[src/rtl/projectile_flight_pkg.sv]
// Shared definitions for the projectile flight block.
//   - ON/OFF single-bit constants
//   - state_t : flight controller states (exposed on the top's dbg_state port)
//   - pos_t   : signed 13-bit screen coordinate used by all position maths
//   - *_DEF   : default screen, ground, launch and target geometry
//   - sat_pos : saturates a signed coordinate into an unsigned 12-bit range
package projectile_flight_pkg;

   localparam logic ON  = 1'b1;
   localparam logic OFF = 1'b0;

   typedef enum logic [1:0] {
      ST_IDLE     = 2'd0,
      ST_FLY      = 2'd1,
      ST_DONE     = 2'd2,
      ST_WAIT_REL = 2'd3
   } state_t;

   localparam int POS_W = 13;
   typedef logic signed [POS_W-1:0] pos_t;

   localparam int SCREEN_W_DEF = 1024;
   localparam int GROUND_Y_DEF = 460;
   localparam int START_X0_DEF = 100;
   localparam int START_X1_DEF = 924;
   localparam int START_Y_DEF  = 400;
   localparam int TGT_X0_DEF   = 880;
   localparam int TGT_X1_DEF   = 80;
   localparam int TGT_Y_DEF    = 400;
   localparam int TGT_W_DEF    = 48;
   localparam int TGT_H_DEF    = 60;

   // Negative values clamp to 0, values above hi clamp to hi.
   function automatic logic [11:0] sat_pos(input pos_t v, input logic [11:0] hi);
      logic [11:0] w_res;
      pos_t        w_hi;
      w_hi = pos_t'({1'b0, hi});
      if (v < 13'sd0) begin
         w_res = 12'd0;
      end else if (v > w_hi) begin
         w_res = hi;
      end else begin
         w_res = v[11:0];
      end
      return w_res;
   endfunction

endpackage

[src/rtl/projectile_flight_proj_collide.sv]
// proj_collide: purely combinational end-of-flight test for one position.
// Ports:
//   i_x, i_y   projectile position (signed, screen y grows downward)
//   i_tgt_x    left edge of the target box for the current thrower
//   o_hit      position lies inside the target box
//   o_end      flight is over: hit, on/below the ground line, or off screen
// The target box is half-open: [tgt_x, tgt_x+W) x [TGT_Y, TGT_Y+H).
module proj_collide
   import projectile_flight_pkg::*;
#(
   parameter int TGT_Y    = TGT_Y_DEF,
   parameter int TGT_W    = TGT_W_DEF,
   parameter int TGT_H    = TGT_H_DEF,
   parameter int GROUND_Y = GROUND_Y_DEF,
   parameter int SCREEN_W = SCREEN_W_DEF
) (
   input  pos_t i_x,
   input  pos_t i_y,
   input  pos_t i_tgt_x,
   output logic o_hit,
   output logic o_end
);

   localparam pos_t C_TGT_Y     = pos_t'(TGT_Y);
   localparam pos_t C_TGT_Y_END = pos_t'(TGT_Y + TGT_H);
   localparam pos_t C_TGT_W     = pos_t'(TGT_W);
   localparam pos_t C_GROUND_Y  = pos_t'(GROUND_Y);
   localparam pos_t C_SCREEN_W  = pos_t'(SCREEN_W);

   pos_t w_tgt_x_end;
   logic w_in_x;
   logic w_in_y;
   logic w_ground;
   logic w_exit;

   assign w_tgt_x_end = i_tgt_x + C_TGT_W;
   assign w_in_x      = (i_x >= i_tgt_x) && (i_x < w_tgt_x_end);
   assign w_in_y      = (i_y >= C_TGT_Y) && (i_y < C_TGT_Y_END);
   assign w_ground    = (i_y >= C_GROUND_Y);
   assign w_exit      = (i_x < 13'sd0) || (i_x >= C_SCREEN_W);

   assign o_hit = w_in_x & w_in_y;
   assign o_end = o_hit | w_ground | w_exit;

endmodule

[src/rtl/projectile_flight.sv]
// projectile_flight: launches a projectile on the rising edge of throw_flag,
// steps integer ballistics once per frame_tick, and reports the outcome.
// Ports:
//   clk60MHz, rst_n   clock, asynchronous active-low reset
//   frame_tick        one-cycle pulse per video frame
//   throw_flag        launch request from the power meter
//   power[4:0]        launch speed, sampled on the throw_flag rising edge
//   current_player    0 throws rightwards, 1 throws leftwards; sampled with power
//   x_pos, y_pos      saturated projectile position for the draw block
//   proj_active       high while the projectile is in flight
//   end_throw         one-cycle pulse when the flight ends
//   hit               outcome of the last flight, valid from end_throw onward
//   dbg_state         current controller state
//
// Handshake with the power meter: a launch happens only on a 0->1 transition
// of throw_flag seen in IDLE; the block answers with exactly one end_throw
// pulse per flight and then waits for throw_flag to fall before re-arming, so
// a flag still high from the previous throw can never start a new flight.
module projectile_flight
   import projectile_flight_pkg::*;
#(
   parameter int START_X0   = START_X0_DEF,
   parameter int START_X1   = START_X1_DEF,
   parameter int START_Y    = START_Y_DEF,
   parameter int GROUND_Y   = GROUND_Y_DEF,
   parameter int SCREEN_W   = SCREEN_W_DEF,
   parameter int TGT_X0     = TGT_X0_DEF,
   parameter int TGT_X1     = TGT_X1_DEF,
   parameter int TGT_Y      = TGT_Y_DEF,
   parameter int TGT_W      = TGT_W_DEF,
   parameter int TGT_H      = TGT_H_DEF,
   parameter int GRAV_DIV   = 1,
   parameter int MAX_FRAMES = 255
) (
   input  logic        clk60MHz,
   input  logic        rst_n,
   input  logic        frame_tick,
   input  logic        throw_flag,
   input  logic [4:0]  power,
   input  logic        current_player,
   output logic [11:0] x_pos,
   output logic [11:0] y_pos,
   output logic        proj_active,
   output logic        end_throw,
   output logic        hit,
   output state_t      dbg_state
);

   localparam pos_t              C_START_X0   = pos_t'(START_X0);
   localparam pos_t              C_START_X1   = pos_t'(START_X1);
   localparam pos_t              C_START_Y    = pos_t'(START_Y);
   localparam pos_t              C_TGT_X0     = pos_t'(TGT_X0);
   localparam pos_t              C_TGT_X1     = pos_t'(TGT_X1);
   localparam logic [7:0]        C_GDIV_LAST  = 8'(GRAV_DIV - 1);
   localparam logic [8:0]        C_MAX_FRAMES = 9'(MAX_FRAMES);
   localparam logic signed [7:0] C_VY_MIN     = 8'sh80;
   localparam logic [11:0]       C_X_HI       = 12'(SCREEN_W - 1);
   localparam logic [11:0]       C_Y_HI       = 12'hFFF;

   state_t            r_state;
   state_t            w_state_nxt;
   logic              r_flag_d;
   logic              r_player;
   logic              r_hit;
   pos_t              r_x;
   pos_t              r_y;
   logic [4:0]        r_vx;
   logic signed [7:0] r_vy;
   logic [7:0]        r_frames;
   logic [7:0]        r_gdiv;

   logic w_rise;
   logic w_launch;
   logic w_step;
   logic w_finish;
   logic w_timeout;
   logic w_col_hit;
   logic w_col_end;
   pos_t w_tgt_x;
   pos_t w_vx_ext;
   pos_t w_vy_ext;

   assign w_rise    = throw_flag & ~r_flag_d;
   assign w_tgt_x   = r_player ? C_TGT_X1 : C_TGT_X0;
   assign w_vx_ext  = pos_t'({8'd0, r_vx});
   assign w_vy_ext  = pos_t'({{5{r_vy[7]}}, r_vy});
   assign w_timeout = ({1'b0, r_frames} >= C_MAX_FRAMES);

   proj_collide #(
      .TGT_Y    (TGT_Y),
      .TGT_W    (TGT_W),
      .TGT_H    (TGT_H),
      .GROUND_Y (GROUND_Y),
      .SCREEN_W (SCREEN_W)
   ) u_collide (
      .i_x     (r_x),
      .i_y     (r_y),
      .i_tgt_x (w_tgt_x),
      .o_hit   (w_col_hit),
      .o_end   (w_col_end)
   );

   // End checks only run on non-tick cycles so they always see the position
   // produced by the previous tick; a flight therefore ends one cycle after
   // the tick that caused it.
   assign w_launch = (r_state == ST_IDLE) && w_rise;
   assign w_step   = (r_state == ST_FLY) && frame_tick;
   assign w_finish = (r_state == ST_FLY) && !frame_tick && (w_col_end || w_timeout);

   always_comb begin
      w_state_nxt = r_state;
      unique case (r_state)
         ST_IDLE:     if (w_launch) w_state_nxt = ST_FLY;
         ST_FLY:      if (w_finish) w_state_nxt = ST_DONE;
         ST_DONE:     w_state_nxt = ST_WAIT_REL;
         ST_WAIT_REL: if (!throw_flag) w_state_nxt = ST_IDLE;
         default:     w_state_nxt = ST_IDLE;
      endcase
   end

   // Resetting the flag copy high means a throw_flag already asserted when
   // reset is released does not look like a fresh rising edge.
   always_ff @(posedge clk60MHz or negedge rst_n) begin
      if (!rst_n) begin
         r_state  <= ST_IDLE;
         r_flag_d <= ON;
      end else begin
         r_state  <= w_state_nxt;
         r_flag_d <= throw_flag;
      end
   end

   always_ff @(posedge clk60MHz or negedge rst_n) begin
      if (!rst_n) begin
         r_x      <= '0;
         r_y      <= '0;
         r_vx     <= '0;
         r_vy     <= '0;
         r_frames <= '0;
         r_gdiv   <= '0;
         r_player <= OFF;
         r_hit    <= OFF;
      end else if (w_launch) begin
         r_x      <= current_player ? C_START_X1 : C_START_X0;
         r_y      <= C_START_Y;
         r_vx     <= power;
         r_vy     <= $signed({3'b000, power});
         r_frames <= '0;
         r_gdiv   <= '0;
         r_player <= current_player;
         r_hit    <= OFF;
      end else if (w_step) begin
         r_x <= r_player ? (r_x - w_vx_ext) : (r_x + w_vx_ext);
         r_y <= r_y - w_vy_ext;
         if (r_gdiv == C_GDIV_LAST) begin
            r_gdiv <= '0;
            if (r_vy != C_VY_MIN) begin
               r_vy <= r_vy - 8'sd1;
            end
         end else begin
            r_gdiv <= r_gdiv + 8'd1;
         end
         if (r_frames != 8'hFF) begin
            r_frames <= r_frames + 8'd1;
         end
      end else if (w_finish) begin
         // Target test takes priority over ground/exit in the same evaluation.
         r_hit <= w_col_hit;
      end
   end

   assign x_pos       = sat_pos(r_x, C_X_HI);
   assign y_pos       = sat_pos(r_y, C_Y_HI);
   assign proj_active = (r_state == ST_FLY)  ? ON : OFF;
   assign end_throw   = (r_state == ST_DONE) ? ON : OFF;
   assign hit         = r_hit;
   assign dbg_state   = r_state;

endmodule

[config.mk]
export PLATFORM = asap7
export DESIGN_NAME = projectile_flight
export DESIGN_NICKNAME = d
export VERILOG_FILES = /design/src/rtl/projectile_flight_pkg.sv /design/src/rtl/projectile_flight_proj_collide.sv /design/src/rtl/projectile_flight.sv
export SDC_FILE = /design/constraint.sdc
export NUM_CORES = 1
export LEC_CHECK = 0
export BUFFER_PORTS_ARGS = -buffer_cell BUFx4_ASAP7_75t_R
export CAP_MARGIN = 25
export CORE_MARGIN = 1
export CORE_UTILIZATION = 50
export CORNER = BC
export DETAILED_ROUTE_END_ITERATION = 7
export MAX_ROUTING_LAYER = M5
export PLACE_DENSITY = 0.8
export REMOVE_ABC_BUFFERS = 1
export SLEW_MARGIN = 0
export SYNTH_ARGS = -nofsm -noshare
export SYNTH_HDL_FRONTEND = slang
export SYNTH_SLANG_ARGS = --single-unit
[constraint.sdc]
# times in ps, capacitances in fF
create_clock -name clk60MHz -period 444 [get_ports clk60MHz]
set_clock_uncertainty 15 [all_clocks]
set_input_delay 44.4 -clock clk60MHz [delete_from_list [all_inputs] [get_ports clk60MHz]]
set_output_delay 44.4 -clock clk60MHz [all_outputs]
set_load 1 [all_outputs]
==> results of run 1 <==
power groups by stage:
stage	Sequential, W	Clock, W	Combinational [W]
after floorplan	0.000454	0	0.00101
after global placement	0.000475	0	0.00118
after detailed placement	0.000480	0	0.00119
after CTS	0.000475	0.000206	0.00120
after global routing	0.000486	0.000213	0.00124
final	0.000477	0.000204	0.00120
kinds of logic (layout without fill, tap and decap cells):
logic type	after synthesis	after routing	synth area share, %
other	2	62	0.1275
XOR/XNOR	36	36	8.500
flip-flops	60	60	33.15
adder cells (fa/ha/maj)	10	10	2.231
AO/OA/AOI/OAI	119	119	19.66
AND/OR/NAND/NOR	210	210	28.69
buffers and inverters	82	106	7.650
flip-flops by register name, indices dropped and copies added (netlist names):
| name | flops |
|---|---|
| r_vy | 8 |
| r_y | 13 |
| dbg_state | 2 |
| r_gdiv | 8 |
| r_flag_d | 1 |
| r_frames | 8 |
| r_vx | 5 |
| r_x | 13 |
| hit | 1 |
| r_player | 1 |
cell usage after synthesis (10+ instances only):
| library cell | instances | area, um^2 |
|---|---|---|
| OR3x1 | 28 | 2.449 |
| OR2x2 | 17 | 1.487 |
| AND2x2 | 42 | 3.674 |
| OR4x1 | 10 | 1.021 |
| AND3x1 | 30 | 2.624 |
| NAND2x1 | 35 | 3.062 |
| OA21x2 | 32 | 3.266 |
| DFFASRHQNx1 | 60 | 22.74 |
| INVx1 | 46 | 2.012 |
| AND4x1 | 15 | 1.531 |
| XNOR2x2 | 22 | 3.528 |
| BUFx2 | 25 | 1.823 |
| AO21x1 | 30 | 2.624 |
| XOR2x2 | 10 | 1.604 |
| NOR2x1 | 12 | 1.050 |
placed cells by master, fill, tap and decap left out, drive strengths merged, types with 4 or more instances in the layout:
master      n
OR5         7
XNOR2      26
AO221       8
XOR2       10
AND4       15
OAI21       9
OA211       9
AND5        5
AND2       43
OR2        17
OR4        10
NAND2      36
BUF        57
AOI211      4
OA21       32
NAND3       4
OR3        29
AND3       30
AOI21       8
INV        49
TIEHI      60
DFFASRHQN  60
MAJ         7
NOR2       12
AO22        4
AO21       34
path summary, 6_finish.rpt:
kind | start | endpoint | slack, ps | cells past startpoint
worst max-delay path | r_vx[0] | r_x[9] | 50 | 14
worst min-delay path | rst_n | r_x[1] | 0.9 | 1
worst max register to register | r_vx[0] | r_x[9] | 50 | 14
worst min register to register | r_frames[3] | r_frames[3] | 35 | 2
max in group asynchronous | rst_n | r_flag_d | 357 | 1
min in group clk60MHz | current_player | r_x[9] | 2 | 3
stage by stage:
step / hold slack (ps) / instances / utilization (%) / total power, W / instance area [um^2]
after detailed placement: 34.79 / 669 / 55.14 / 0.001672 / 74.66
after global placement: 33.35 / 668 / 54.96 / 0.001651 / 74.43
final: 0.9137 / 689 / 57.00 / 0.001879 / 77.19
after CTS: 0.8348 / 689 / 57.00 / 0.001878 / 77.19
after floorplan: 3.608 / 545 / - / 0.001465 / 68.16
after global routing: 0.3773 / 689 / 57.00 / 0.001943 / 77.19
what timing repair did:
item                      CTS  global route
hold endpoints to repair    4             0
hold buffers                4             0
setup buffers               0             0
area by class of cell:
| type | instances | area, um^2 | area share [%] |
|---|---|---|---|
| inverters | 48 | 2.172 | 2.815 |
| flip-flops and latches | 60 | 22.74 | 29.47 |
| well taps | 86 | 2.508 | 3.249 |
| clock buffers | 15 | 2.143 | 2.777 |
| repair buffers | 42 | 4.287 | 5.553 |
| clock inverters | 1 | 0.08748 | 0.1133 |
| tie cells | 62 | 2.712 | 3.513 |
| multi-input cells | 375 | 40.53 | 52.51 |
critical path, stage by stage, from the launching register on:
cell and delay, ps:
DFFASRHQNx1 56, INVx1 21, NAND2x1 15, XNOR2x2 26
FAx1 23, INVx1 16, FAx1 29, OR2x2 25
OA21x2 16, AO33x2 30, MAJx2 30, OR4x1 28
AO21x1 19, XNOR2x1 17, AOI21x1 10
layer usage:
layer  GRT usage [%]  share of wire, %
M4             1.769               7.9
M5             2.650               2.4
M3             18.64                52
M2             20.80                38
M6                 -                 0
M7                 -                 0
==> impl_metrics.json, run 1 <==
{
  "outcome": "complete, no violations",
  "crit_type": "reg -> reg",
  "rsz0062_at_grt": "false",
  "rows": 43,
  "m2_length_um": 519,
  "ios": 39,
  "cap_violations": 0,
  "synth_ff_type": "DFFASRHQNx1",
  "hold_viol": 0,
  "min_period_ps": 393.9,
  "cts_sinks": 60,
  "finalNetCount": 611,
  "die_x_um": 13.71,
  "dieArea_um2": 188.1,
  "viasPerCell": 7.270,
  "setup.worst_path.start_class": "flop",
  "synthArstFlopShare_pct": 100.0,
  "postSynthCellCount": 519,
  "grt_max_degree": 61,
  "grtUsageTotal_pct": 11.75,
  "dieHeight_um": 13.71,
  "final_layout_size_suffix_gt1_share_pct": 35.16,
  "drtPass1Iterations": 4,
  "grt_pass1_vias": 4631,
  "diodes": 0,
  "avgSynthCellArea_um2": 0.1322,
  "portBuffers": 36,
  "clkTransAtPathRegs_ps": 16,
  "power_switching_share_pct": 40.98,
  "n_fill_cell": 698,
  "insertion_delay_ps": 46,
  "synth_area_um2": 68.61,
  "hp-class": "in -> async",
  "cp_max_fo": 7,
  "core_um2": 135.4,
  "drc": 0,
  "p_seq_share_pct": 25.4,
  "period_share_pct": 88.71,
  "post_cts_resized": 0,
  "dr_wl_m3_um": 701,
  "ant_nets": 0,
  "synth.distinct_cells": 46,
  "grt_overflow": 0,
  "vias": 5009,
  "p_int_w": 0.001109,
  "wl_m4_um": 107,
  "dp_slack_ps": 54.51,
  "drt_iter0_markers": 124,
  "layout_setup_ws_ps": 50.14,
  "p_clk_share_pct": 10.8,
  "power.net_switching_w": 0.0007699,
  "ir_drop_mv": 5.455,
  "synth-seq-area-share_pct": 33.15,
  "yosys_warnings": 1,
  "cts-buffers-inserted": 9,
  "max_freq_mhz": 2539,
  "final_max_slew_viol_count": 0,
  "synth-seq-cells": 60,
  "area_growth_pct": 12.50,
  "tns_ps": 0,
  "worstPathRequired_ps": 461,
  "htreeDepth": 3,
  "maxSlewHeadroom_pct": 60.75,
  "power_leakage_nw": 43.90,
  "power_frac_comb_pct": 63.8,
  "grt_pass1_wl_mm": 2.235,
  "tightest_slew_ps": 125.6,
  "cts_tree": "built",
  "cp-end-kind": "flop",
  "finalSetupViolations": 0,
  "wl_per_cell_um": 1.975,
  "clockBufferDepth": 2,
  "start_util_pct": 50.67,
  "arrival_ps": 411,
  "wirelength_mm": 1.361,
  "root_buffer": "BUFx4",
  "power.density_nw_per_um2": 24340,
  "routabilityCongestion": 0.6295,
  "dp_hpwl_um": 991.4
}
Note: power is estimated with default switching activity, not from simulation.
==> inputs of run 2 (changes only) <==
- SYNTH_HIERARCHICAL: default -> 1
- SYNTH_MINIMUM_KEEP_SIZE: default -> 0
==> impl_metrics.json, run 2 <==
{
  "outcome": "complete, no violations",
  "clockBufferDepth": 2,
  "power.density_nw_per_um2": 24180,
  "p_seq_share_pct": 23.5,
  "synth_area_um2": 77.06,
  "arrival_ps": 411,
  "htreeDepth": 3,
  "power_leakage_nw": 48.00,
  "cts_sinks": 60,
  "yosys-top-cells-count": "INVx1, DFFASRHQNx1, AO21x1",
  "routabilityCongestion": 0.6126,
  "final_common_cell": "TIEHIx1",
  "final_util_pct": 57.60,
  "crit_type": "reg -> reg",
  "ant_nets": 0,
  "final_layout_size_suffix_gt1_share_pct": 32.82,
  "ys_top_cells_by_area": "DFFASRHQNx1, XNOR2x2, OA21x2, AO21x1, AND2x2",
  "postSynthCellCount": 610,
  "rows": 45,
  "cts-buffers-inserted": 9,
  "root_buffer": "BUFx4",
  "p_int_w": 0.001209,
  "synth.distinct_cells": 47,
  "grt_pass1_vias": 5383,
  "post_cts_resized": 0,
  "grt_overflow": 0,
  "dp_slack_ps": 56.96,
  "grt_pass1_wl_mm": 2.565,
  "p_clk_share_pct": 8.8,
  "hold_viol": 0,
  "dpl.cell_count": 788,
  "yosysTopAreaCell": "DFFASRHQNx1",
  "synth_top_area_share_pct": 29.52,
  "most-common-layout-cells": "TIEHIx1, INVx1, DFFASRHQNx1",
  "min_period_ps": 393.3,
  "diodes": 0,
  "die_x_um": 14.41,
  "synth-seq-area-share_pct": 29.52,
  "start_util_pct": 51.29,
  "dp_hpwl_mm": 1.160,
  "period_share_pct": 88.57,
  "ir_drop_mv": 5.476,
  "synth-seq-cells": 60,
  "power.net_switching_w": 0.0008836,
  "final_max_slew_viol_count": 0,
  "dieHeight_um": 14.41,
  "vias": 5887,
  "portBuffers": 36,
  "cp-end-kind": "flop",
  "layout_setup_ws_ps": 50.73,
  "drc": 0,
  "viasPerCell": 7.277,
  "insertion_delay_ps": 46,
  "maxSlewHeadroom_pct": 35.43,
  "cp_max_fo": 7,
  "wirelength_mm": 1.572,
  "reg.largest.list": "r_x: 13 flops, r_y: 13 flops",
  "drt_iter0_markers": 185,
  "power_frac_comb_pct": 67.7,
  "finalSetupViolations": 0,
  "synth.most_common_cell": "INVx1",
  "area_growth_pct": 12.32,
  "worstPathRequired_ps": 462,
  "n_fill_cell": 797,
  "tightest_slew_ps": 206.6,
  "max_freq_mhz": 2543,
  "clkTransAtPathRegs_ps": 16,
  "finalNetCount": 727,
  "hp-class": "in -> reg",
  "avgSynthCellArea_um2": 0.1263,
  "tns_ps": 0,
  "rsz0062_at_grt": "false",
  "synth_ff_type": "DFFASRHQNx1",
  "core_um2": 150.2,
  "grtUsageTotal_pct": 12.14,
  "setup.worst_path.start_class": "flop",
  "cts_tree": "built",
  "cap_violations": 0,
  "synthArstFlopShare_pct": 100.0,
  "fin_cells": 809,
  "yosys_warnings": 33,
  "power_switching_share_pct": 42.23,
  "drtPass1Iterations": 4,
  "grt_max_degree": 61,
  "wl_per_cell_um": 1.943,
  "ios": 39,
  "dieArea_um2": 207.8
}
-- run 2: cell types whose count changed after synthesis, sizes merged, moves of 6 or more --
cell,before,now
OA211,9,21
OA21,32,41
OR2,17,8
AO21,34,45
NOR2,12,21
AOI21,8,16
BUF,34,40
INV,48,72
AO32,3,9
XNOR2,26,32
-- run 2: power groups by stage --
stage	registers [W]	logic (W)	clock network (W)
4_1_cts	0.000489	0.00141	0.000185
3_5_place_dp	0.000494	0.00141	0
6_report	0.000491	0.00142	0.000184
3_3_place_gp	0.000489	0.00138	0
5_1_grt	0.000500	0.00147	0.000192
2_1_floorplan	0.000483	0.00118	0
-- run 2: routing by layer --
layer  wire length (um)  GRT usage, %
M2                  575         20.76
M3                  838         20.12
M4                  117         1.592
M5                   40         2.606
M6                    0             -
M7                    0             -
-- run 2: area by class of cell --
cell class                 instances  area (um^2)  area share [%]
clock buffer                      14        1.852           2.139
clock inverter                     2       0.1604          0.1853
inverter                          72        3.237           3.740
multi-input combinational        436        47.69           55.10
sequential                        60        22.74           26.28
tap                               90        2.624           3.032
tie                               92        4.024           4.650
timing repair buffer              43        4.214           4.869
-- run 2: worst paths after layout --
path | start | to | slack (ps) | cells after the start
min in group asynchronous | rst_n | r_frames[0] | 7 | 2
setup reg to reg | r_vx[0] | r_x[9] | 51 | 14
setup / recovery | r_vx[0] | r_x[9] | 51 | 14
hold / removal | power[4] | r_vy[4] | 4 | 2
hold reg to reg | r_y[3] | r_y[3] | 31 | 1
max in group asynchronous | rst_n | r_flag_d | 358 | 2
-- run 2: through the flow --
step           hold slack, ps  power, W  area (um^2)
2_1_floorplan           3.608  0.001659        77.70
3_3_place_gp            29.03  0.001873        84.17
3_5_place_dp            30.26  0.001900        84.17
4_1_cts                0.5453  0.002084        86.33
5_1_grt                 2.824  0.002163        86.55
6_report                4.404  0.002092        86.55
-- run 2: timing repair --
item / CTS / global route
endpoints found under the hold margin: 1 / 6
endpoints found under the setup margin: 0 / 0
hold buffers: 2 / 3
setup buffers: 0 / 0
-- run 2: cells by family after synthesis --
logic type      synth area share (%)
simple gates                   24.90
compound gates                 26.53
buf+inv                        8.477
flops                          29.52
xor+xnor                       8.817
fa+ha+maj                      1.646
other cells                   0.1135
-- run 2: critical path, cell delays in order, from the launching register on --
cell	delay (ps)
DFFASRHQNx1	54
INVx1	19
AND2x2	17
XNOR2x2	27
FAx1	18
INVx1	19
FAx1	38
INVx1	14
OR4x1	27
AO33x2	28
MAJx2	29
OR3x1	25
AOI21x1	12
XNOR2x1	17
AO21x2	18
==> inputs of run 3 (changes only) <==
- clock period: 444 -> 370 ps (I/O delays scaled with it)
==> impl_metrics.json, run 3 (synthesized netlist as in run 2, its figures left out) <==
{
  "insertion_delay_ps": 46,
  "worstPathRequired_ps": 387,
  "seq_area_um2": 22.74,
  "tightest_slew_ps": 188.2,
  "holdCritStartpoint": "throw_flag",
  "cts-buffers-inserted": 9,
  "dieHeight_um": 14.41,
  "total_power_w": 0.002564,
  "period_share_pct": 97.12,
  "dieArea_um2": 207.8,
  "clkTransAtPathRegs_ps": 16,
  "min_period_ps": 359.3,
  "area_growth_pct": 14.12,
  "portBuffers": 36,
  "start_util_pct": 51.29,
  "clockBufferDepth": 2,
  "final_util_pct": 58.53,
  "drc": 0,
  "hp-class": "in -> reg",
  "cp-end-kind": "flop",
  "n_fill_cell": 781,
  "viasPerCell": 7.177,
  "dp_hpwl_mm": 1.140,
  "finalSetupViolations": 0,
  "wl_per_cell_um": 1.872,
  "multi_input_area_um2": 47.69,
  "cap_violations": 0,
  "drt_iter0_markers": 168,
  "setup.worst_path.start_class": "flop",
  "layout_setup_ws_ps": 10.66,
  "power.density_nw_per_um2": 29160,
  "most-common-layout-cells": "TIEHIx1, INVx1, DFFASRHQNx1",
  "diodes": 0,
  "ios": 39,
  "reg.largest.list": "r_x: 13 flops, r_y: 13 flops",
  "htreeDepth": 3,
  "die_x_um": 14.41,
  "crit_type": "reg -> reg",
  "root_buffer": "BUFx4",
  "routabilityCongestion": 0.6046,
  "timing.hold.ws_ps": 5.142,
  "core_um2": 150.2,
  "rr_startpoint": "r_vx[0]",
  "grt_overflow": 0,
  "max_freq_mhz": 2783,
  "power_leakage_nw": 49.14,
  "crit_path_start": "r_vx[0]",
  "final_common_cell": "TIEHIx1",
  "ant_nets": 0,
  "arrival_ps": 376,
  "maxSlewHeadroom_pct": 41.18,
  "grt_max_degree": 61,
  "wirelength_mm": 1.546,
  "cts_tree": "built",
  "cts_sinks": 60,
  "grt_pass1_vias": 5419,
  "fin_area_um2": 87.93,
  "final_max_slew_viol_count": 0,
  "grt_pass1_wl_mm": 2.546,
  "vias": 5928,
  "finalNetCount": 744,
  "outcome": "complete, no violations",
  "dp_slack_ps": 6.148,
  "ir_drop_mv": 7.331,
  "hold_viol": 0,
  "cp_max_fo": 5,
  "placed_area_um2": 85.02,
  "drtPass1Iterations": 4,
  "final_layout_size_suffix_gt1_share_pct": 34.51,
  "grtUsageTotal_pct": 11.98,
  "rows": 45
}
==> run 3: changes by cell type in the layout (fill, tap and decap cells not counted) <==
cell and change:
INVx2 +1, BUFx3 +13, BUFx8 -3, BUFx6f +1
INVx4 -1, INVx1 -1, BUFx2 +5, INVx5 +1
BUFx12 +1
==> run 3: final timing paths <==
| path | cells after the start | to | slack (ps) |
|---|---|---|---|
| max in group asynchronous | 2 | r_flag_d | 279 |
| worst min register to register | 1 | r_frames[7] | 29 |
| worst min-delay path | 3 | r_flag_d | 5 |
| min in group asynchronous | 2 | r_frames[2] | 6 |
| worst max register to register | 15 | r_x[7] | 11 |
| worst max-delay path | 15 | r_x[7] | 11 |
==> run 3: where the power goes <==
| group | leakage, nW | internal [W] | switching, W |
|---|---|---|---|
| registers | 6.73 | 0.000389 | 0.000164 |
| logic | 40.9 | 0.000991 | 0.000811 |
| clock network | 1.51 | 0.000116 | 0.0000925 |
==> run 3: layout make-up <==
type                            count  share of cell area (%)
Inverter                           72                   3.698
Clock buffer                       14                   1.940
Tap cell                           90                   2.985
Timing Repair Buffer               60                   6.500
Multi-Input combinational cell    436                   54.24
Sequential cell                    60                   25.87
Tie cell                           92                   4.576
Clock inverter                      2                  0.1990
==> run 3: worst max-delay path, cell delays in order (launching register included) <==
cell and delay [ps]:
DFFASRHQNx1 46, INVx2 11, AND2x2 16, XNOR2x2 26, FAx1 15, INVx1 16, FAx1 30, INVx1 13
OR4x1 27, AO33x2 29, MAJx2 26, BUFx3 17, NOR2x1 8, OA21x2 17, XNOR2x1 15, AO21x1 14
==> run 3: repair_timing <==
action,CTS,global route
setup buffers,0,5
hold buffers,7,1
setup endpoints to repair,0,1
hold endpoints to repair,34,2
gates resized for setup,0,1
==> run 3: per-layer routing <==
layer / vias up / part of all wire, % / global-route usage (%) / routed length [um]
M7: - / 0 / - / 0
M6: 0 / 0 / - / 0
M5: 0 / 2.2 / 2.448 / 34
M4: 42 / 9.3 / 1.554 / 144
M3: 369 / 53 / 19.62 / 816
M2: 3251 / 36 / 20.89 / 550
M1: 2266 / - / - / -
==> run 3: per-stage QoR <==
step	setup TNS, ps	cells
2_1_floorplan	-173.3	660
3_3_place_gp	0	797
3_5_place_dp	0	797
4_1_cts	0	820
5_1_grt	-1.965	826
6_report	0	826
